This run uses the ASAP7 PDK with modified .lib files. The gates' delay, capacitance and power values were changed, so the results differ from those of the original ASAP7. The other PDK files (.lef, .gds, wire RC) are unchanged.

`src/rtl/hourglass_sort_arbiter.sv`:
```
// hourglass_sort_arbiter
//   Shares a single hourglass_sorting_module between NUM_REQUESTERS clients.
//   A job is granted round-robin in IDLE. The winner's key vector is
//   registered into sorter_in_keys and the sorter is pulsed with sorter_load
//   in LOAD. In DRAIN the sorter's output stream is passed through to the
//   axis_out_* port, tagged with the owner ID and a last flag.
//
// Ports
//   clk, rst               clock (rising edge), async active-low reset
//   req_valid/req_ready    per-client request / one-hot accept pulse
//   req_keys               client key vectors, client r in slice r
//   sorter_load            one-cycle load pulse to the sorter
//   sorter_in_keys         registered key vector of the granted job
//   sorter_out_*           sorter output stream (key, index, valid/ready)
//   axis_out_*             forwarded stream (key, index, id, last, valid/ready)
//   busy                   high whenever the arbiter is not IDLE
//   timeout_err            sticky watchdog flag (HOURGLASS_ARB_TIMEOUT_EN only)
//
// Build option
//   HOURGLASS_ARB_TIMEOUT_EN : adds a DRAIN watchdog. If the sorter stays
//   silent for TIMEOUT_CYCLES consecutive cycles, the job is abandoned and
//   timeout_err is set.
module hourglass_sort_arbiter #(
  parameter int NUM_REQUESTERS     = 4,
  parameter int REQ_ID_WIDTH       = 2,
  parameter int NUMBER_OF_ELEMENTS = 24,
  parameter int KEY_WIDTH          = 8,
  parameter int OUTPUT_INDEX_WIDTH = 5,
  parameter int TIMEOUT_CYCLES     = 256
) (
  input  logic                                             clk,
  input  logic                                             rst,
  input  logic [NUM_REQUESTERS-1:0]                        req_valid,
  output logic [NUM_REQUESTERS-1:0]                        req_ready,
  input  logic [NUM_REQUESTERS*NUMBER_OF_ELEMENTS*KEY_WIDTH-1:0] req_keys,
  output logic                                             sorter_load,
  output logic [NUMBER_OF_ELEMENTS*KEY_WIDTH-1:0]          sorter_in_keys,
  input  logic [KEY_WIDTH-1:0]                             sorter_out_key,
  input  logic [OUTPUT_INDEX_WIDTH-1:0]                    sorter_out_index,
  input  logic                                             sorter_out_valid,
  output logic                                             sorter_out_ready,
  output logic [KEY_WIDTH-1:0]                             axis_out_key,
  output logic [OUTPUT_INDEX_WIDTH-1:0]                    axis_out_index,
  output logic [REQ_ID_WIDTH-1:0]                          axis_out_id,
  output logic                                             axis_out_last,
  output logic                                             axis_out_valid,
  input  logic                                             axis_out_ready,
  output logic                                             busy
`ifdef HOURGLASS_ARB_TIMEOUT_EN
  ,
  output logic                                             timeout_err
`endif
);

  localparam int KV_W  = NUMBER_OF_ELEMENTS * KEY_WIDTH;
  localparam int CNT_W = (NUMBER_OF_ELEMENTS > 1) ? $clog2(NUMBER_OF_ELEMENTS) : 1;
  // A misconfigured instance never grants rather than mis-tagging jobs.
  localparam bit CFG_OK = (NUM_REQUESTERS >= 2) &&
                          (REQ_ID_WIDTH >= $clog2(NUM_REQUESTERS)) &&
                          (TIMEOUT_CYCLES > 0);

  typedef enum logic [1:0] {IDLE, LOAD, DRAIN} state_t;

  state_t                  state, state_d;
  logic [REQ_ID_WIDTH-1:0] rr_ptr, owner, win_id, next_ptr;
  logic [CNT_W-1:0]        count;
  logic                    win, grant, xfer, is_last, wd_hit;
  int                      idx;

  // Rotating priority search: first asserted req_valid at or after rr_ptr.
  always_comb begin
    win    = 1'b0;
    win_id = '0;
    idx    = 0;
    for (int i = 0; i < NUM_REQUESTERS; i++) begin
      idx = int'(rr_ptr) + i;
      if (idx >= NUM_REQUESTERS) idx = idx - NUM_REQUESTERS;
      if (!win && req_valid[idx]) begin
        win    = 1'b1;
        win_id = REQ_ID_WIDTH'(idx);
      end
    end
  end

  assign next_ptr = (int'(win_id) == NUM_REQUESTERS-1) ? '0 : win_id + 1'b1;
  assign is_last  = (count == CNT_W'(NUMBER_OF_ELEMENTS-1));

  // Stream data is a pure pass-through; only the handshake is gated by state.
  assign axis_out_key   = sorter_out_key;
  assign axis_out_index = sorter_out_index;
  assign axis_out_id    = owner;
  assign axis_out_last  = (state == DRAIN) && is_last;
  assign busy           = (state != IDLE);

  // Next-state and handshake outputs
  always_comb begin
    state_d          = state;
    req_ready        = '0;
    sorter_load      = 1'b0;
    axis_out_valid   = 1'b0;
    sorter_out_ready = 1'b0;
    grant            = 1'b0;
    xfer             = 1'b0;
    case (state)
      IDLE: begin
        // req_ready is combinational in the accept cycle; gating with rst
        // keeps it low while reset is held even if clients are requesting.
        if (win && rst && CFG_OK) begin
          grant     = 1'b1;
          req_ready = NUM_REQUESTERS'(1) << win_id;
          state_d   = LOAD;
        end
      end
      LOAD: begin
        sorter_load = 1'b1;
        state_d     = DRAIN;
      end
      DRAIN: begin
        axis_out_valid   = sorter_out_valid;
        sorter_out_ready = axis_out_ready;
        xfer             = sorter_out_valid && axis_out_ready;
        if (xfer && is_last) state_d = IDLE;
        if (wd_hit)          state_d = IDLE;
      end
      default: state_d = IDLE;
    endcase
  end

  always_ff @(posedge clk or negedge rst) begin
    if (!rst) begin
      state          <= IDLE;
      sorter_in_keys <= '0;
      owner          <= '0;
      rr_ptr         <= '0;
      count          <= '0;
    end else begin
      state <= state_d;
      if (grant) begin
        sorter_in_keys <= req_keys[int'(win_id)*KV_W +: KV_W];
        owner          <= win_id;
        rr_ptr         <= next_ptr;
      end
      // Wrap to zero on the last beat so count never reaches the element count.
      if (state == LOAD)  count <= '0;
      else if (xfer)      count <= is_last ? '0 : count + 1'b1;
    end
  end

`ifdef HOURGLASS_ARB_TIMEOUT_EN
  localparam int WD_W = (TIMEOUT_CYCLES > 1) ? $clog2(TIMEOUT_CYCLES) : 1;
  logic [WD_W-1:0] wd;

  // Counts consecutive silent DRAIN cycles; fires on the TIMEOUT_CYCLES-th.
  assign wd_hit = (state == DRAIN) && !sorter_out_valid &&
                  (wd == WD_W'(TIMEOUT_CYCLES-1));

  always_ff @(posedge clk or negedge rst) begin
    if (!rst) begin
      wd          <= '0;
      timeout_err <= 1'b0;
    end else begin
      if (state != DRAIN || sorter_out_valid || wd_hit) wd <= '0;
      else                                              wd <= wd + 1'b1;
      if (wd_hit) timeout_err <= 1'b1;
    end
  end
`else
  assign wd_hit = 1'b0;
`endif

endmodule

```
`config.mk`:
```
export PLATFORM = asap7
export DESIGN_NAME = hourglass_sort_arbiter
export DESIGN_NICKNAME = d
export VERILOG_FILES = /design/src/rtl/hourglass_sort_arbiter.sv
export SDC_FILE = /design/constraint.sdc
export NUM_CORES = 1
export LEC_CHECK = 0
export ABC_CLOCK_PERIOD_IN_PS = 525
export BC_NLDM_LIB_FILES = /design/modified/asap7sc7p5t_AO_RVT_FF_nldm_211120.lib /design/modified/asap7sc7p5t_INVBUF_RVT_FF_nldm_220122.lib /design/modified/asap7sc7p5t_OA_RVT_FF_nldm_211120.lib /design/modified/asap7sc7p5t_SIMPLE_RVT_FF_nldm_211120.lib /design/modified/asap7sc7p5t_SEQ_RVT_FF_nldm_220123.lib
export BUFFER_PORTS_ARGS = -buffer_cell BUFx4_ASAP7_75t_R
export CAP_MARGIN = 20
export CORE_AREA = 1 1 33.2 33.4
export CORNER = BC
export DETAILED_ROUTE_END_ITERATION = 8
export DIE_AREA = 0 0 34.2 34.4
export PLACE_DENSITY_LB_ADDON = 0.08
export REMOVE_ABC_BUFFERS = 1
export SYNTH_ARGS = -nofsm -noshare
export SYNTH_HDL_FRONTEND = slang
export SYNTH_SLANG_ARGS = --single-unit
```
`constraint.sdc`:
```
# times in ps, capacitances in fF
create_clock -name clk -period 525 [get_ports clk]
set_input_delay 78.75 -clock clk [delete_from_list [all_inputs] [get_ports clk]]
set_output_delay 78.75 -clock clk [all_outputs]
set_load 5 [all_outputs]
```
`asap7_excerpts/config.mk`:
```
# Excerpt of asap7/config.mk
# The design's config.mk overrides what is set with ?=.
export DONT_USE_CELLS          = *x1p*_ASAP7* *xp*_ASAP7*
export DONT_USE_CELLS          += SDF* ICG*
export MIN_ROUTING_LAYER       ?= M2
export MIN_CLK_ROUTING_LAYER   ?= M4
export MAX_ROUTING_LAYER       ?= M7
```
`asap7_excerpts/tech.lef`:
```
# Excerpt of asap7/lef/asap7_tech_1x_201209.lef
LAYER M1
  TYPE ROUTING ;
  DIRECTION VERTICAL ;
  PITCH 0.036 ;
  WIDTH 0.018 ;
END M1
LAYER M2
  TYPE ROUTING ;
  DIRECTION HORIZONTAL ;
  WIDTH 0.018 ;
  PITCH 0.045 0.036 ;
END M2
LAYER M3
  TYPE ROUTING ;
  DIRECTION VERTICAL ;
  PITCH 0.036 ;
  WIDTH 0.018 ;
END M3
LAYER M4
  TYPE ROUTING ;
  DIRECTION HORIZONTAL ;
  PITCH 0.048 ;
  WIDTH 0.024 ;
END M4
LAYER M5
  TYPE ROUTING ;
  DIRECTION VERTICAL ;
  PITCH 0.048 ;
  WIDTH 0.024 ;
END M5
LAYER M6
  TYPE ROUTING ;
  DIRECTION HORIZONTAL ;
  PITCH 0.064 ;
  WIDTH 0.032 ;
END M6
LAYER M7
  TYPE ROUTING ;
  DIRECTION VERTICAL ;
  PITCH 0.064 ;
  WIDTH 0.032 ;
  TYPE ROUTING ;
  DIRECTION VERTICAL ;
END M7
# Excerpt of asap7/lef/asap7sc7p5t_28_R_1x_220121a.lef
SITE asap7sc7p5t
  CLASS CORE ;
  SIZE 0.054 BY 0.270 ;
END asap7sc7p5t
```
`asap7_excerpts/setRC.tcl`:
```
# Excerpt of asap7/setRC.tcl
# kohm/um and fF/um, for estimates until the routed wires are extracted.
set_layer_rc -layer M2 -resistance 4.62311E-02 -capacitance 1.84542E-01
set_layer_rc -layer M3 -resistance 3.63251E-02 -capacitance 1.53955E-01
set_layer_rc -layer M4 -resistance 2.03083E-02 -capacitance 1.89434E-01
set_layer_rc -layer M5 -resistance 1.93005E-02 -capacitance 1.71593E-01
set_layer_rc -layer M6 -resistance 1.18619E-02 -capacitance 1.76146E-01
set_layer_rc -layer M7 -resistance 1.25311E-02 -capacitance 1.47030E-01
set_wire_rc -signal -resistance 3.23151E-02 -capacitance 1.73323E-01
set_wire_rc -clock -resistance 5.13971E-02 -capacitance 1.44549E-01
```
`asap7_excerpts/modified/cells.lib`:
```
/* modified .lib: these are not the original PDK's values */
/* An excerpt, not the whole library; the values are the modified ones that the flow read. It holds,
   for a selection of cell families, the type with the most instances after synthesis of run 1. Some
   cells of the worst setup path after layout of run 1 are included. Delay tables are given for some
   arcs of that path, cut to the rows and columns near its slews and loads. The other tables are
   samples, cut to their first index points. Units and nominal conditions, the same in each file,
   are given once. Everything else is left out. */
/* /design/modified/asap7sc7p5t_AO_RVT_FF_nldm_211120.lib (modified) */
library (asap7sc7p5t_AO_RVT_FF_nldm_211120) {
  delay_model : table_lookup;
  capacitive_load_unit (1,ff);
  leakage_power_unit : "1pW";
  time_unit : "1ps";
  voltage_unit : "1V";
  nom_voltage : 0.77;
  lu_table_template (delay_template_7x7_x1) {
    variable_1 : input_net_transition;
    variable_2 : total_output_net_capacitance;
  }
  power_lut_template (power_template_7x7_x1) {
    variable_1 : input_transition_time;
    variable_2 : total_output_net_capacitance;
  }
  cell (AO21x1_ASAP7_75t_R) {
    area : 0.08748;
    leakage_power () {
      value : 65.6121;
    }
    pin (Y) {
      direction : output;
      function : "(A1 * A2) + (B)";
      timing () {
        related_pin : "A1";
        timing_sense : positive_unate;
        timing_type : combinational;
        cell_rise (delay_template_7x7_x1) {
          index_1 ("5, 10");
          index_2 ("0.72, 1.44");
          values ( \
            "14.8897, 17.6365", \
            "15.9499, 18.7012" \
          );
        }
      }
      internal_power () {
        related_pin : "B";
        when : "(!A1 * !A2)";
        rise_power (power_template_7x7_x1) {
          index_1 ("5, 10");
          index_2 ("0.72, 1.44");
          values ( \
            "0.155704, 0.163029", \
            "0.148228, 0.154255" \
          );
        }
      }
    }
    pin (A1) {
      direction : input;
      capacitance : 0.725409;
    }
    pin (A2) {
      direction : input;
      capacitance : 0.741982;
    }
    pin (B) {
      direction : input;
      capacitance : 0.742322;
    }
  }
}
/* /design/modified/asap7sc7p5t_INVBUF_RVT_FF_nldm_220122.lib (modified) */
library (asap7sc7p5t_INVBUF_RVT_FF_nldm_211120) {
  lu_table_template (delay_template_7x7_x1) {
    variable_1 : input_net_transition;
    variable_2 : total_output_net_capacitance;
  }
  cell (BUFx2_ASAP7_75t_R) {
    area : 0.0729;
    leakage_power () {
      value : 40.8799;
    }
    pin (Y) {
      direction : output;
      function : "A";
    }
    pin (A) {
      direction : input;
      capacitance : 0.744384;
    }
  }
  cell (BUFx4_ASAP7_75t_R) {
    area : 0.10206;
    pin (Y) {
      direction : output;
      function : "A";
      timing () {
        related_pin : "A";
        timing_sense : positive_unate;
        timing_type : combinational;
        cell_fall (delay_template_7x7_x1) {
          index_1 ("10, 20, 40");
          index_2 ("5.76, 11.52");
          values ( \
            "26.5248, 31.44", \
            "30.4963, 35.4093", \
            "37.7033, 42.6589" \
          );
        }
      }
    }
    pin (A) {
      direction : input;
      capacitance : 0.750736;
    }
  }
  cell (INVx1_ASAP7_75t_R) {
    area : 0.04374;
    leakage_power () {
      value : 24.7883;
    }
    pin (Y) {
      direction : output;
      function : "!A";
      timing () {
        related_pin : "A";
        timing_sense : negative_unate;
        timing_type : combinational;
        cell_fall (delay_template_7x7_x1) {
          index_1 ("40, 80, 160");
          index_2 ("1.44, 2.88, 5.76");
          values ( \
            "13.4072, 19.2551, 28.0674", \
            "17.0207, 24.7416, 36.6957", \
            "21.223, 31.5828, 47.219" \
          );
        }
      }
    }
    pin (A) {
      direction : input;
      capacitance : 0.676879;
    }
  }
}
/* /design/modified/asap7sc7p5t_OA_RVT_FF_nldm_211120.lib (modified) */
library (asap7sc7p5t_OA_RVT_FF_nldm_211120) {
  lu_table_template (delay_template_7x7_x1) {
    variable_1 : input_net_transition;
    variable_2 : total_output_net_capacitance;
  }
  power_lut_template (power_template_7x7_x1) {
    variable_1 : input_transition_time;
    variable_2 : total_output_net_capacitance;
  }
  cell (OA211x2_ASAP7_75t_R) {
    area : 0.11664;
    leakage_power () {
      value : 57.1324;
    }
    pin (Y) {
      direction : output;
      function : "(A1 * B * C) + (A2 * B * C)";
      internal_power () {
        related_pin : "C";
        when : "(!A1 * A2 * B)";
        rise_power (power_template_7x7_x1) {
          index_1 ("5, 10");
          index_2 ("1.44, 2.88");
          values ( \
            "0.377319, 0.387183", \
            "0.37382, 0.38335" \
          );
        }
      }
    }
    pin (A1) {
      direction : input;
      capacitance : 0.589871;
    }
    pin (A2) {
      direction : input;
      capacitance : 0.621757;
    }
    pin (B) {
      direction : input;
      capacitance : 0.476349;
    }
    pin (C) {
      direction : input;
      capacitance : 0.487514;
    }
  }
  cell (OAI21x1_ASAP7_75t_R) {
    area : 0.11664;
    pin (Y) {
      direction : output;
      function : "(!A1 * !A2) + (!B)";
      timing () {
        related_pin : "A2";
        timing_sense : negative_unate;
        timing_type : combinational;
        cell_fall (delay_template_7x7_x1) {
          index_1 ("80, 160");
          index_2 ("11.52, 23.04");
          values ( \
            "36.8511, 57.9952", \
            "45.7839, 70.0629" \
          );
        }
      }
    }
    pin (A1) {
      direction : input;
      capacitance : 1.35074;
    }
    pin (A2) {
      direction : input;
      capacitance : 1.17602;
    }
    pin (B) {
      direction : input;
      capacitance : 1.50299;
    }
  }
}
/* /design/modified/asap7sc7p5t_SIMPLE_RVT_FF_nldm_211120.lib (modified) */
library (asap7sc7p5t_SIMPLE_RVT_FF_nldm_250407) {
  lu_table_template (delay_template_7x7) {
    variable_1 : input_net_transition;
    variable_2 : total_output_net_capacitance;
  }
  cell (AND3x1_ASAP7_75t_R) {
    area : 0.08748;
    cell_leakage_power : 34.1756;
    leakage_power () {
      value : 34.1756;
    }
    pin (Y) {
      direction : output;
      function : "(A * B * C)";
      timing () {
        related_pin : "C";
        timing_sense : positive_unate;
        timing_type : combinational;
        cell_fall (delay_template_7x7) {
          index_1 ("80, 160, 320");
          index_2 ("0.72, 1.44");
          values ( \
            "39.3133, 42.6749", \
            "51.0969, 54.8188", \
            "68.0435, 72.3729" \
          );
        }
      }
    }
    pin (A) {
      direction : input;
      capacitance : 0.862385;
    }
    pin (B) {
      direction : input;
      capacitance : 0.80843;
    }
    pin (C) {
      direction : input;
      capacitance : 0.85195;
    }
  }
  cell (NAND2x1_ASAP7_75t_R) {
    area : 0.08748;
    cell_leakage_power : 67.9112;
    leakage_power () {
      value : 67.9112;
    }
    pin (Y) {
      direction : output;
      function : "(!A) + (!B)";
    }
    pin (A) {
      direction : input;
      capacitance : 1.35951;
    }
    pin (B) {
      direction : input;
      capacitance : 1.36149;
    }
  }
  cell (NAND2x2_ASAP7_75t_R) {
    area : 0.1458;
    pin (Y) {
      direction : output;
      function : "(!A) + (!B)";
      timing () {
        related_pin : "A";
        timing_sense : negative_unate;
        timing_type : combinational;
        cell_rise (delay_template_7x7) {
          index_1 ("20, 40");
          index_2 ("23.04, 46.08, 92.16");
          values ( \
            "38.087, 65.8663, 121.364", \
            "44.4808, 72.2939, 127.832" \
          );
        }
      }
    }
    pin (A) {
      direction : input;
      capacitance : 2.64485;
    }
    pin (B) {
      direction : input;
      capacitance : 2.79942;
    }
  }
  cell (NOR2x1_ASAP7_75t_R) {
    area : 0.08748;
    cell_leakage_power : 23.3952;
    leakage_power () {
      value : 23.3952;
    }
    pin (Y) {
      direction : output;
      function : "(!A * !B)";
      timing () {
        related_pin : "A";
        timing_sense : negative_unate;
        timing_type : combinational;
        cell_rise (delay_template_7x7) {
          index_1 ("5, 10, 20");
          index_2 ("0.72, 1.44");
          values ( \
            "6.0407, 7.72253", \
            "7.12574, 8.86125", \
            "8.52362, 10.5928" \
          );
        }
      }
    }
    pin (A) {
      direction : input;
      capacitance : 1.28554;
    }
    pin (B) {
      direction : input;
      capacitance : 1.30294;
    }
  }
  cell (OR2x2_ASAP7_75t_R) {
    area : 0.08748;
    cell_leakage_power : 59.8074;
    leakage_power () {
      value : 59.8074;
    }
    pin (Y) {
      direction : output;
      function : "(A) + (B)";
      timing () {
        related_pin : "A";
        timing_sense : positive_unate;
        timing_type : combinational;
        cell_rise (delay_template_7x7) {
          index_1 ("5, 10, 20");
          index_2 ("1.44, 2.88, 5.76");
          values ( \
            "19.9972, 23.2946, 29.1075", \
            "22.1822, 25.471, 31.2948", \
            "26.3003, 29.589, 35.3973" \
          );
        }
      }
    }
    pin (A) {
      direction : input;
      capacitance : 0.551154;
    }
    pin (B) {
      direction : input;
      capacitance : 0.54916;
    }
  }
  cell (TIEHIx1_ASAP7_75t_R) {
    area : 0.04374;
    cell_leakage_power : 0.838901;
    leakage_power () {
      value : 0.838901;
    }
    pin (H) {
      direction : output;
      function : "1";
    }
  }
  cell (XNOR2x2_ASAP7_75t_R) {
    area : 0.16038;
    cell_leakage_power : 86.4444;
    leakage_power () {
      value : 86.4444;
    }
    pin (Y) {
      direction : output;
      function : "(A * B) + (!A * !B)";
      timing () {
        related_pin : "A";
        timing_sense : non_unate;
        timing_type : combinational;
        cell_rise (delay_template_7x7) {
          index_1 ("5, 10, 20");
          index_2 ("1.44, 2.88");
          values ( \
            "17.625, 19.5523", \
            "18.6071, 20.539", \
            "20.326, 22.2554" \
          );
        }
      }
    }
    pin (A) {
      direction : input;
      capacitance : 1.17964;
    }
    pin (B) {
      direction : input;
      capacitance : 1.10563;
    }
  }
}
/* /design/modified/asap7sc7p5t_SEQ_RVT_FF_nldm_220123.lib (modified) */
library (asap7sc7p5t_SEQ_RVT_FF_nldm_220123) {
  lu_table_template (delay_template_7x7) {
    variable_1 : input_net_transition;
    variable_2 : total_output_net_capacitance;
  }
  power_lut_template (passive_power_template_7x1) {
    variable_1 : input_transition_time;
  }
  cell (DFFASRHQNx1_ASAP7_75t_R) {
    area : 0.37908;
    leakage_power () {
      value : 120.123;
    }
    pin (QN) {
      direction : output;
      function : "IQN";
      timing () {
        related_pin : "CLK";
        timing_sense : non_unate;
        timing_type : rising_edge;
        cell_rise (delay_template_7x7) {
          index_1 ("5, 10, 20");
          index_2 ("2.88, 5.76");
          values ( \
            "60.6601, 73.3383", \
            "62.6618, 75.3373", \
            "66.2088, 78.8883" \
          );
        }
      }
    }
    pin (CLK) {
      direction : input;
      capacitance : 0.709444;
      internal_power () {
        when : "(!D * !RESETN * !SETN * !QN)";
        rise_power (passive_power_template_7x1) {
          index_1 ("5, 10");
          values ( \
            "0.48837, 0.481304" \
          );
        }
      }
    }
    pin (D) {
      direction : input;
      capacitance : 0.879035;
    }
    pin (RESETN) {
      direction : input;
      capacitance : 1.1321;
    }
    pin (SETN) {
      direction : input;
      capacitance : 1.64189;
    }
    ff (IQN,IQNN) {
      clear : "!SETN";
      clocked_on : "CLK";
      next_state : "!D";
      preset : "!RESETN";
    }
  }
}
```
(results with the modified .lib)
# Cells and area after synthesis of run 1, for the excerpt's cell types
[synth_cell_usage]
columns = ["cell", "n", "area_um2"]
rows = [
  ["AO21x1", 390, 34.117],
  ["OA211x2", 384, 44.790],
  ["INVx1", 205, 8.967],
  ["DFFASRHQNx1", 203, 76.953],
  ["BUFx2", 183, 13.341],
  ["AND3x1", 9, 0.787],
  ["OAI21x1", 4, 0.467],
  ["NAND2x1", 4, 0.350],
  ["NOR2x1", 4, 0.350],
  ["NAND2x2", 3, 0.437],
  ["OR2x2", 2, 0.175],
  ["XNOR2x2", 1, 0.160],
  ["TIEHIx1", 1, 0.044],
  ["other types (17)", 281, 44.061],
  ["total", 1674, 224.999],
]

# Worst setup path after layout of run 1, arc by arc
# With extracted wires. A load is pins plus wire; the timer also models wire resistance, so a delay can differ from the table's value at that load.
[layout_path_start]
path_type = "reg2out"
launch_clk_at_ps = 80.6
[layout_arcs]
columns = ["cell", "arc", "edge_in_out", "input_wire_delay_ps", "in_slew_ps", "load_fF", "cell_delay_ps", "out_arrival_ps"]
rows = [
  ["DFFASRHQNx1", "CLK->QN", "rise->rise", 0.0, 18.5, 4.24, 71.5, 152.1],
  ["INVx1", "A->Y", "rise->fall", 0.1, 47.6, 4.52, 25.5, 177.7],
  ["NAND2x2", "A->Y", "fall->rise", 0.3, 34.9, 36.37, 50.1, 228.2],
  ["OAI21x1", "A2->Y", "rise->fall", 5.9, 117.9, 18.37, 53.0, 287.1],
  ["AND3x1", "C->Y", "fall->fall", 1.9, 91.2, 0.90, 41.8, 330.8],
  ["BUFx4", "A->Y", "fall->fall", 0.1, 13.7, 6.17, 27.8, 358.7],
]
[layout_capture]
arrival_time_ps = 360.0
required_time_ps = 446.2
slack_ps = 86.3

(results with the modified .lib)
==> metrics, run 1 <==
status finished, violations left; violated checks max-slew violations; CTS tree built; slew at the pin closest to its max-slew limit 378 ps; flops & latches, synth 203; unrepaired setup endpoints after global routing no; cells on worst reg2reg path 7; # port buffers 978; largest net degree at the start of global routing 138; Die Y 34.4 microns; share of layout cells above drive strength 1 61.4%; Max Cap Viol 0; area delta synth->final 47.6%; Post-DRT Antenna Nets 0; Place WS 113 ps; 1st-iter DRT viols 774; Hold Crit Class in2async; Routability Congestion 0.599; Critical path origin rr_ptr[1]; initial core utilization 21.8%; crit-path max FO 40; GRT Residual Overflow 0; full die area 1180 sq um; Seq/Total Area, Yosys 34.2%; Data required, critical path 446 ps; DRC Markers 0; vias per cell 8.13; first-pass GRT wire length 15,300 microns; TritonCTS Buffers 14; Setup Skew 7.99 ps; fin area 332 sq um; kind of start point of the critical path register; Worst Path Arrival 360 ps; worst rel slew slack -18.0%; commonest non-fill, non-tap cell in the layout BUFx4; Final setup viols 0; Reg area 77.0 sq um; Vias 24,200; Async SR Flop Fraction 100%; H-tree lvl count 1; Fmax 2280 MHz; Final Core Density 32.2%; final worst-path setup slack 86.3 ps; Power Density 22,400 nW/um^2; most frequent cells in the layout BUFx4 (977), AO21x1 (390), OA211x2 (384), INVx1 (209); CTS max path bufs 3; peak supply drop 6.23 mV; wire per inst 3.72 microns; row cnt 119; detailed placer's ending HPWL 8150 microns; n_diodes 0; nets 3,457; mean area per synthesized cell 0.134 sq um; crit end category primary output; R2R Setup Slk 114 ps; worst hold slack 17.8 ps; Clock transition at path regs 20 ps; top_reg_cell synth DFFASRHQNx1; Sink Count 203; worst-skew pair later-pin latency 81 ps; post-synthesis cell count 1,674; Tcrit/Tclk final 83.6%; CP endpoint req_ready[1]; mapped cell area 225 sq um; total track usage 10.7%; DRT Wirelength 11,100 microns; area of the multi-input gates 118 sq um; worst setup path class reg2out; fin. max-slew vios 47; minimum clock period 439 ps; Worst R2R End sorter_in_keys[97]; FILL cells 5,038; synth warn 1; die width 34.2 microns; CORE AREA 1030 sq um; CTS root buffer BUFx8; leak pwr 0.0984 uW; Placed Instance Area 326 sq um; number of global-route vias before repair 22,100; Synth cell types 30; reg-to-reg startpoint rr_ptr[1]; drt first pass iters 6; number of I/O pins 1,005; Final Hold Vio Count 0
==> repair_timing <==
| action | in CTS | in global routing |
|---|---|---|
| endpoints found under the hold margin | 15 | 0 |
| gates resized for setup | 0 | 0 |
| setup buffers | 0 | 0 |
| hold buffers | 3 | 0 |
==> cell families (layout without fill, tap and decap cells) <==
group / count (synthesis) / count (layout) / synth area share [%]
AO/OA/AOI/OAI: 982 / 982 / 50.9
buffers and inverters: 453 / 1253 / 13.4
flip-flops: 203 / 203 / 34.2
AND/OR/NAND/NOR: 34 / 34 / 1.43
other: 1 / 203 / 0.0194
XOR/XNOR: 1 / 1 / 0.0713
==> metrics by stage <==
stage	std cells	power, uW	setup TNS (ps)
global placement	2946	6660	0
floorplan	1629	5530	-428850
detailed placement	2946	6660	0
global route	2974	7630	0
finish	2974	7440	0
CTS	2973	7430	0
==> report_power, final <==
part | leakage [uW] | internal, uW | switching (uW)
combinational | 0.0805 | 3030 | 2020
clock | 0.00234 | 468 | 297
sequential | 0.0156 | 1530 | 99.4
==> sequential cells by signal, summed over array words and instances, names as in the netlist <==
name and count:
axis_out_id 2, count 5, rr_ptr 2, sorter_in_keys 192, state 2
==> routing by layer <==
| metal | global-route usage, % | vias up | wire length (microns) |
|---|---|---|---|
| M3 | 17.1 | 1916 | 4210 |
| M1 | - | 8328 | - |
| M5 | 7.35 | 22 | 1320 |
| M2 | 21.9 | 13300 | 3800 |
| M7 | 0 | - | 0 |
| M6 | 0.413 | 4 | 45 |
| M4 | 7.32 | 643 | 1690 |
==> synth_stat cells (2+ instances only) <==
| cell type | count | share of area, % |
|---|---|---|
| AO21x1 | 390 | 15 |
| OA211x2 | 384 | 20 |
| INVx1 | 205 | 4.0 |
| DFFASRHQNx1 | 203 | 34 |
| OA222x2 | 192 | 15 |
| BUFx2 | 183 | 5.9 |
| BUFx6f | 29 | 1.9 |
| BUFx3 | 23 | 0.89 |
| BUFx4f | 11 | 0.57 |
| AND3x1 | 9 | 0.35 |
| AND2x2 | 6 | 0.23 |
| OA21x2 | 6 | 0.27 |
| NAND2x1 | 4 | 0.16 |
| NOR2x1 | 4 | 0.16 |
| OAI21x1 | 4 | 0.21 |
| NAND2x2 | 3 | 0.19 |
| AND4x1 | 2 | 0.091 |
| AO221x1 | 2 | 0.13 |
| OR2x2 | 2 | 0.078 |
| OR3x1 | 2 | 0.078 |
==> cell type report <==
cell class,count,area share (%)
multi-input combinational,1017,35.5
timing repair buffer,1023,31.8
sequential,203,23.2
inverter,206,2.73
tie,203,2.67
tap,298,2.62
clock buffer,16,1.35
clock inverter,8,0.224
==> critical path: stages, from the launching register on <==
cell and delay [ps]:
DFFASRHQNx1 72, INVx1 26, NAND2x2 50, OAI21x1 53, AND3x1 42, BUFx4 28
==> worst min path at each step <==
stage	from	endpoint	slack [ps]	depth (start not counted)
CTS	rst	sorter_in_keys[56]	11	3
global placement	sorter_in_keys[80]	sorter_in_keys[80]	58	2
global route	rst	sorter_in_keys[56]	12	3
finish	rst	sorter_in_keys[56]	18	3
detailed placement	sorter_in_keys[89]	sorter_in_keys[89]	58	2
floorplan	rst	axis_out_id[0]	57	0
Power figures use the tool's default switching activity.
==> run 2, diff against run 1 <==
ABC_AREA = 1   (was default)
ABC_CLOCK_PERIOD_IN_PS = 380   (was 525)
CORE_AREA = 1 1 33.4 33.6   (was 1 1 33.2 33.4)
DIE_AREA = 0 0 34.4 34.6   (was 0 0 34.2 34.4)
clock period = 380 ps   (was 525 ps; I/O delays follow)
(results with the modified .lib)
==> metrics, run 2 <==
Final Hold Vio Count 0 (unchanged); Routability Congestion 0.577 (-3.7%); mean area per synthesized cell 0.112 sq um (-17%); final worst-path setup slack -23.0 ps (-109 ps); synth warn 1 (unchanged); violated checks negative setup slack; nets 5,218 (+51%); biggest regs sorter_in_keys x192, count x5; Post-DRT Antenna Nets 0 (unchanged); status finished, violations left; CTS max path bufs 3 (unchanged); number of global-route vias before repair 28,800 (+30%); top_reg_cell synth DFFASRHQNx1; Final setup viols 102 (+102); M2 usage 26.2% (+4.3 points); total track usage 11.5% (+0.80 points); Die Y 34.6 microns (+0.58%); cell accounting for the most synthesized area OAI21x1; Data required, critical path 323 ps (-123 ps); Clock transition at path regs 19 ps (about the same); worst-skew pair later-pin latency 80 ps (about the same); largest cells by area after synthesis OAI21x1 (45%), DFFASRHQNx1 (26%), INVx1 (8.9%), NOR2x1 (6.6%), NAND2x1 (6.0%); slew at the pin closest to its max-slew limit 273 ps (-105 ps); kind of start point of the critical path register; full die area 1190 sq um (+1.2%); H-tree lvl count 1 (unchanged); Worst Path Arrival 346 ps (-14 ps); count leader, synth OAI21x1; flops & latches, synth 203 (unchanged); DRC Markers 0 (unchanged); largest net degree at the start of global routing 87 (-37%); Setup Skew 7.11 ps (-0.878 ps); commonest non-fill, non-tap cell in the layout OAI21x1; Biggest register sorter_in_keys; mapped cell area 298 sq um (+33%); worst rel slew slack 14.7% (+33 points); CTS tree built; Sink Count 203 (unchanged); most frequent cells in the layout OAI21x1 (1,162), BUFx4 (973), INVx1 (601), BUFx2 (526), NOR2x1 (224); crit-path max FO 6 (-85%); crit end category primary output; Setup TNS -888 ps (-888 ps); GR peak layer M2; Crit path largest cell delay 67 ps (-4 ps); area delta synth->final 62.0%; wire per inst 2.54 microns (-32%); share of layout cells above drive strength 1 41.2% (-20 points); CTS root buffer BUFx8; number of I/O pins 1,005 (unchanged); vias per cell 6.34 (-22%); row cnt 120 (+0.84%); 1st-iter DRT viols 325 (-58%); die width 34.4 microns (+0.58%); CORE AREA 1050 sq um (+1.5%); Async SR Flop Fraction 100% (unchanged); Tcrit/Tclk final 106%; initial core utilization 28.5% (+6.7 points); global-route M4 utilization 4.67% (-2.6 points); Post-synth top cells OAI21x1 (1,162), INVx1 (604), NOR2x1 (226), NAND2x1 (205), DFFASRHQNx1 (203); first-pass GRT wire length 17,000 microns (+11%); TritonCTS Buffers 14 (unchanged); Synth cell types 25 (-17%); Fmax 2480 MHz; minimum clock period 403 ps; n_diodes 0 (unchanged); Max Cap Viol 0 (unchanged); fin. max-slew vios 0 (-100%); detailed placer's ending HPWL 9310 microns (+14%); # port buffers 978 (unchanged); flip-flop count of the largest register after layout 192 (unchanged); unrepaired setup endpoints after global routing yes; GRT M3 Usage 21.3% (+4.2 points); post-synthesis cell count 2,659 (+59%); Seq/Total Area, Yosys 25.8% (-8.4 points); Vias 30,100 (+24%); Hold Crit Class in2reg; worst hold slack 3.32 ps (-14.5 ps); DRT Wirelength 12,000 microns (+8.6%); area share of the largest cell type after synthesis 45.4% (+11 points); Critical Path, Cell by Cell BUFx3 -> XNOR2x2 -> OAI21x1 -> INVx2 -> NOR2x1 -> NAND2x1 -> NOR2x1 -> NAND2x1 -> NAND3x2 -> BUFx6f -> NOR3x2 -> BUFx6f; drt first pass iters 4 (-2); worst setup path class reg2out; GRT Residual Overflow 0 (unchanged); Critical-path top delay cell DFFASRHQNx1
## run 2: path summary, 6_finish.rpt
| path | endpoint | cells past startpoint | start | slack (ps) |
|---|---|---|---|---|
| hold / removal | sorter_in_keys[86] | 5 | req_keys[662] | 3 |
| setup / recovery | req_ready[0] | 12 | rr_ptr[0] | -23 |
| min in group asynchronous | sorter_in_keys[80] | 4 | rst | 21 |
| hold reg to reg | count[4] | 1 | count[4] | 48 |
| max in group asynchronous | sorter_in_keys[151] | 6 | rst | 179 |
| setup reg to reg | sorter_in_keys[99] | 19 | rr_ptr[0] | -20 |
## run 2: cell families after synthesis
logic type,after synthesis,synth area share (%)
buffers and inverters,836,15.2
flip-flops,203,25.8
XOR/XNOR,2,0.107
AND/OR/NAND/NOR,442,13.1
other,1,0.0147
AO/OA/AOI/OAI,1175,45.9
## run 2: through the flow
step | worst slack [ps] | utilization (%) | instance area [sq um] | instances
floorplan | -2619 | - | 289 | 2634
global placement | 26.0 | 39.4 | 413 | 4039
detailed placement | 24.5 | 39.4 | 413 | 4039
CTS | -28.6 | 44.4 | 465 | 4690
global route | -38.7 | 46.1 | 483 | 4738
finish | -23.0 | 46.1 | 483 | 4738
## run 2: worst max-delay path, delay by kind of cell (launching register included)
kind / cells / cell delay (ps)
and+or+nand+nor: 6 / 80
xor gates and xnor gates: 1 / 26
DFF: 1 / 67
buffers and inverters: 4 / 81
AOI/OAI and AO/OA: 1 / 9
## run 2: final cells by class
type                            count  area [sq um]
Clock buffer                       19          5.16
Clock inverter                      5         0.933
Fill cell                        5905           565
Inverter                          609          26.9
Multi-Input combinational cell   1619           177
Sequential cell                   203          77.0
Tap cell                          301          8.78
Tie cell                          203          8.88
Timing Repair Buffer             1778           179
Timing Repair inverter              1        0.0875
## run 2: routing by layer
layer,up-vias,routed length [microns]
M1,11700,-
M2,16100,4600
M3,1736,5340
M4,577,1270
M5,18,808
M6,4,8
M7,-,0
## run 2: repair_timing
| item | CTS | global route |
|---|---|---|
| hold buffers | 612 | 78 |
| pin swaps | 14 | 119 |
| gates resized for setup | 19 | 245 |
| hold endpoints to repair | 202 | 59 |
| setup endpoints to repair | 4 | 183 |
| gates cloned | 1 | 31 |
| setup buffers | 14 | 66 |
Power of run 2 is left out: the tool's default activity adds up to more than one toggle a clock period on the data nets, which glitch-free logic cannot reach.
==> run 3, diff against run 2 <==
ABC_CLOCK_PERIOD_IN_PS = 525   (was 380)
CORE_AREA = 1 1 33 33.2   (was 1 1 33.4 33.6)
DIE_AREA = 0 0 34 34.2   (was 0 0 34.4 34.6)
clock period = 525 ps   (was 380 ps; I/O delays follow)
(results with the modified .lib)
==> metrics, run 3 (synthesized netlist as in run 2, its figures left out) <==
1st-iter DRT viols 328 (+0.92%); Worst path most repeated cell NOR2x1; unrepaired setup endpoints after global routing no; biggest regs sorter_in_keys x192, count x5; first-pass GRT wire length 16,100 microns (-5.5%); Sink Count 203 (unchanged); crit end category primary output; fin. max-slew vios 0 (unchanged); largest net degree at the start of global routing 83 (-4.6%); Crit path largest cell delay 55 ps (-13 ps); Hold Crit Class in2reg; CTS max path bufs 3 (unchanged); Place WS 89.5 ps (+65.0 ps); TritonCTS Buffers 14 (unchanged); Final Hold Vio Count 0 (unchanged); slew at the pin closest to its max-slew limit 310 ps (+36.8 ps); initial core utilization 29.3% (+0.83 points); share of layout cells above drive strength 1 29.7% (-12 points); area delta synth->final 38.5%; Die Y 34.2 microns (-1.2%); worst rel slew slack 3.17% (-12 points); n_diodes 0 (unchanged); Routability Congestion 0.566 (-1.9%); worst setup path class reg2out; commonest non-fill, non-tap cell in the layout OAI21x1; total track usage 11.3% (-0.22 points); Post-DRT Antenna Nets 0 (unchanged); Data required, critical path 446 ps (+123 ps); CTS tree built; Setup Skew 9.26 ps (+2.15 ps); GRT Residual Overflow 0 (unchanged); Biggest register sorter_in_keys; vias per cell 6.64 (+4.7%); Fmax 2050 MHz; most frequent cells in the layout OAI21x1 (1,162), BUFx4 (977), INVx1 (604), NOR2x1 (225), NAND2x1 (205); wire per inst 2.78 microns (+9.6%); # port buffers 978 (unchanged); number of I/O pins 1,005 (unchanged); Clock transition at path regs 23 ps (+4 ps); CTS root buffer BUFx8; Tcrit/Tclk final 93.1%; worst-skew pair later-pin latency 82 ps (+2 ps); Vias 26,700 (-11%); CORE AREA 1020 sq um (-2.8%); number of global-route vias before repair 25,300 (-12%); FILL cells 5,691 (-3.6%); DRT Wirelength 11,200 microns (-7.1%); minimum clock period 489 ps; crit-path max FO 51 (+45); flip-flop count of the largest register after layout 192 (unchanged); row cnt 118 (-1.7%); die width 34 microns (-1.2%); Setup TNS 0 ps (+888 ps); Final setup viols 0 (-100%); status finished clean; Critical-path top delay cell DFFASRHQNx1; H-tree lvl count 1 (unchanged); full die area 1160 sq um (-2.3%); drt first pass iters 3 (-1); DRC Markers 0 (unchanged); detailed placer's ending HPWL 8990 microns (-3.4%); Critical Path, Cell by Cell BUFx3 -> INVx2 -> NOR2x1 -> NOR2x1 -> NOR2x1 -> AO21x2 -> INVx6 -> NAND2x1 -> NOR2x1 -> BUFx4; kind of start point of the critical path register; nets 4,503 (-14%); Worst Path Arrival 410 ps (+64 ps); Max Cap Viol 0 (unchanged); final worst-path setup slack 36.3 ps (+59.2 ps); total of cells resized after clock tree synthesis 0 (-19)
[run 3: cell count changes in the layout (fill, tap and decap cells not counted), moves of 5 or more]
cell     previous run  this run
BUFx2             526         3
BUFx3             126        59
BUFx6f             82        21
BUFx12f            50         0
BUFx4f             11         1
NAND2x1           200       205
NAND2x2             5         0
[run 3: path summary, 6_finish.rpt]
check                               start             endpoint  slack, ps  depth (start not counted)
setup / recovery                rr_ptr[0]         req_ready[2]         36                         10
hold / removal              req_keys[559]  sorter_in_keys[175]         16                          5
setup reg to reg                rr_ptr[0]   sorter_in_keys[79]         59                         14
hold reg to reg            axis_out_id[1]       axis_out_id[1]         48                          1
max in group asynchronous             rst  sorter_in_keys[116]        265                          5
min in group asynchronous             rst    sorter_in_keys[4]         20                          3
[run 3: worst max-delay path, delay by kind of cell, from the launching register on]
kind	cells	cell delay [ps]
buf+inv	4	125
simple gates	5	86
compound gates	1	42
flops	1	55
[run 3: cell type report]
class                   count  area (sq um)  area share, %
multi-input cells        1619           176           42.7
repair buffers           1064           110           26.6
flip-flops and latches    203          77.0           18.6
inverters                 609          26.9           6.50
tie cells                 203          8.88           2.15
well taps                 296          8.63           2.09
clock buffers              17          4.93           1.19
clock inverters             7         0.802          0.194
[run 3: what timing repair did]
| item | in CTS | in global routing |
|---|---|---|
| endpoints found under the setup margin | 1 | 0 |
| setup buffers | 2 | 0 |
| hold buffers | 3 | 0 |
| hold endpoints to repair | 28 | 0 |
[run 3: through the flow]
step           util [%]  cell area, sq um  hold WS, ps  cells
3_5_place_dp       39.9               406         48.2   3987
3_3_place_gp       39.9               406         48.1   3987
2_1_floorplan         -               289         46.8   2634
5_1_grt            40.6               413         10.9   4018
4_1_cts            40.5               412         11.0   4016
6_report           40.6               413         15.8   4018
[run 3: per-layer routing]
layer	global-route usage, %	routed length (microns)	vias up	part of all wire [%]
M5	5.76	996	14	8.9
M6	0.0954	7	0	0.063
M1	-	-	10200	-
M2	24.9	4150	14200	37
M7	0	0	-	0
M4	5.87	1390	614	12
M3	19.6	4640	1665	42
Power of run 3 is left out for the same reason.
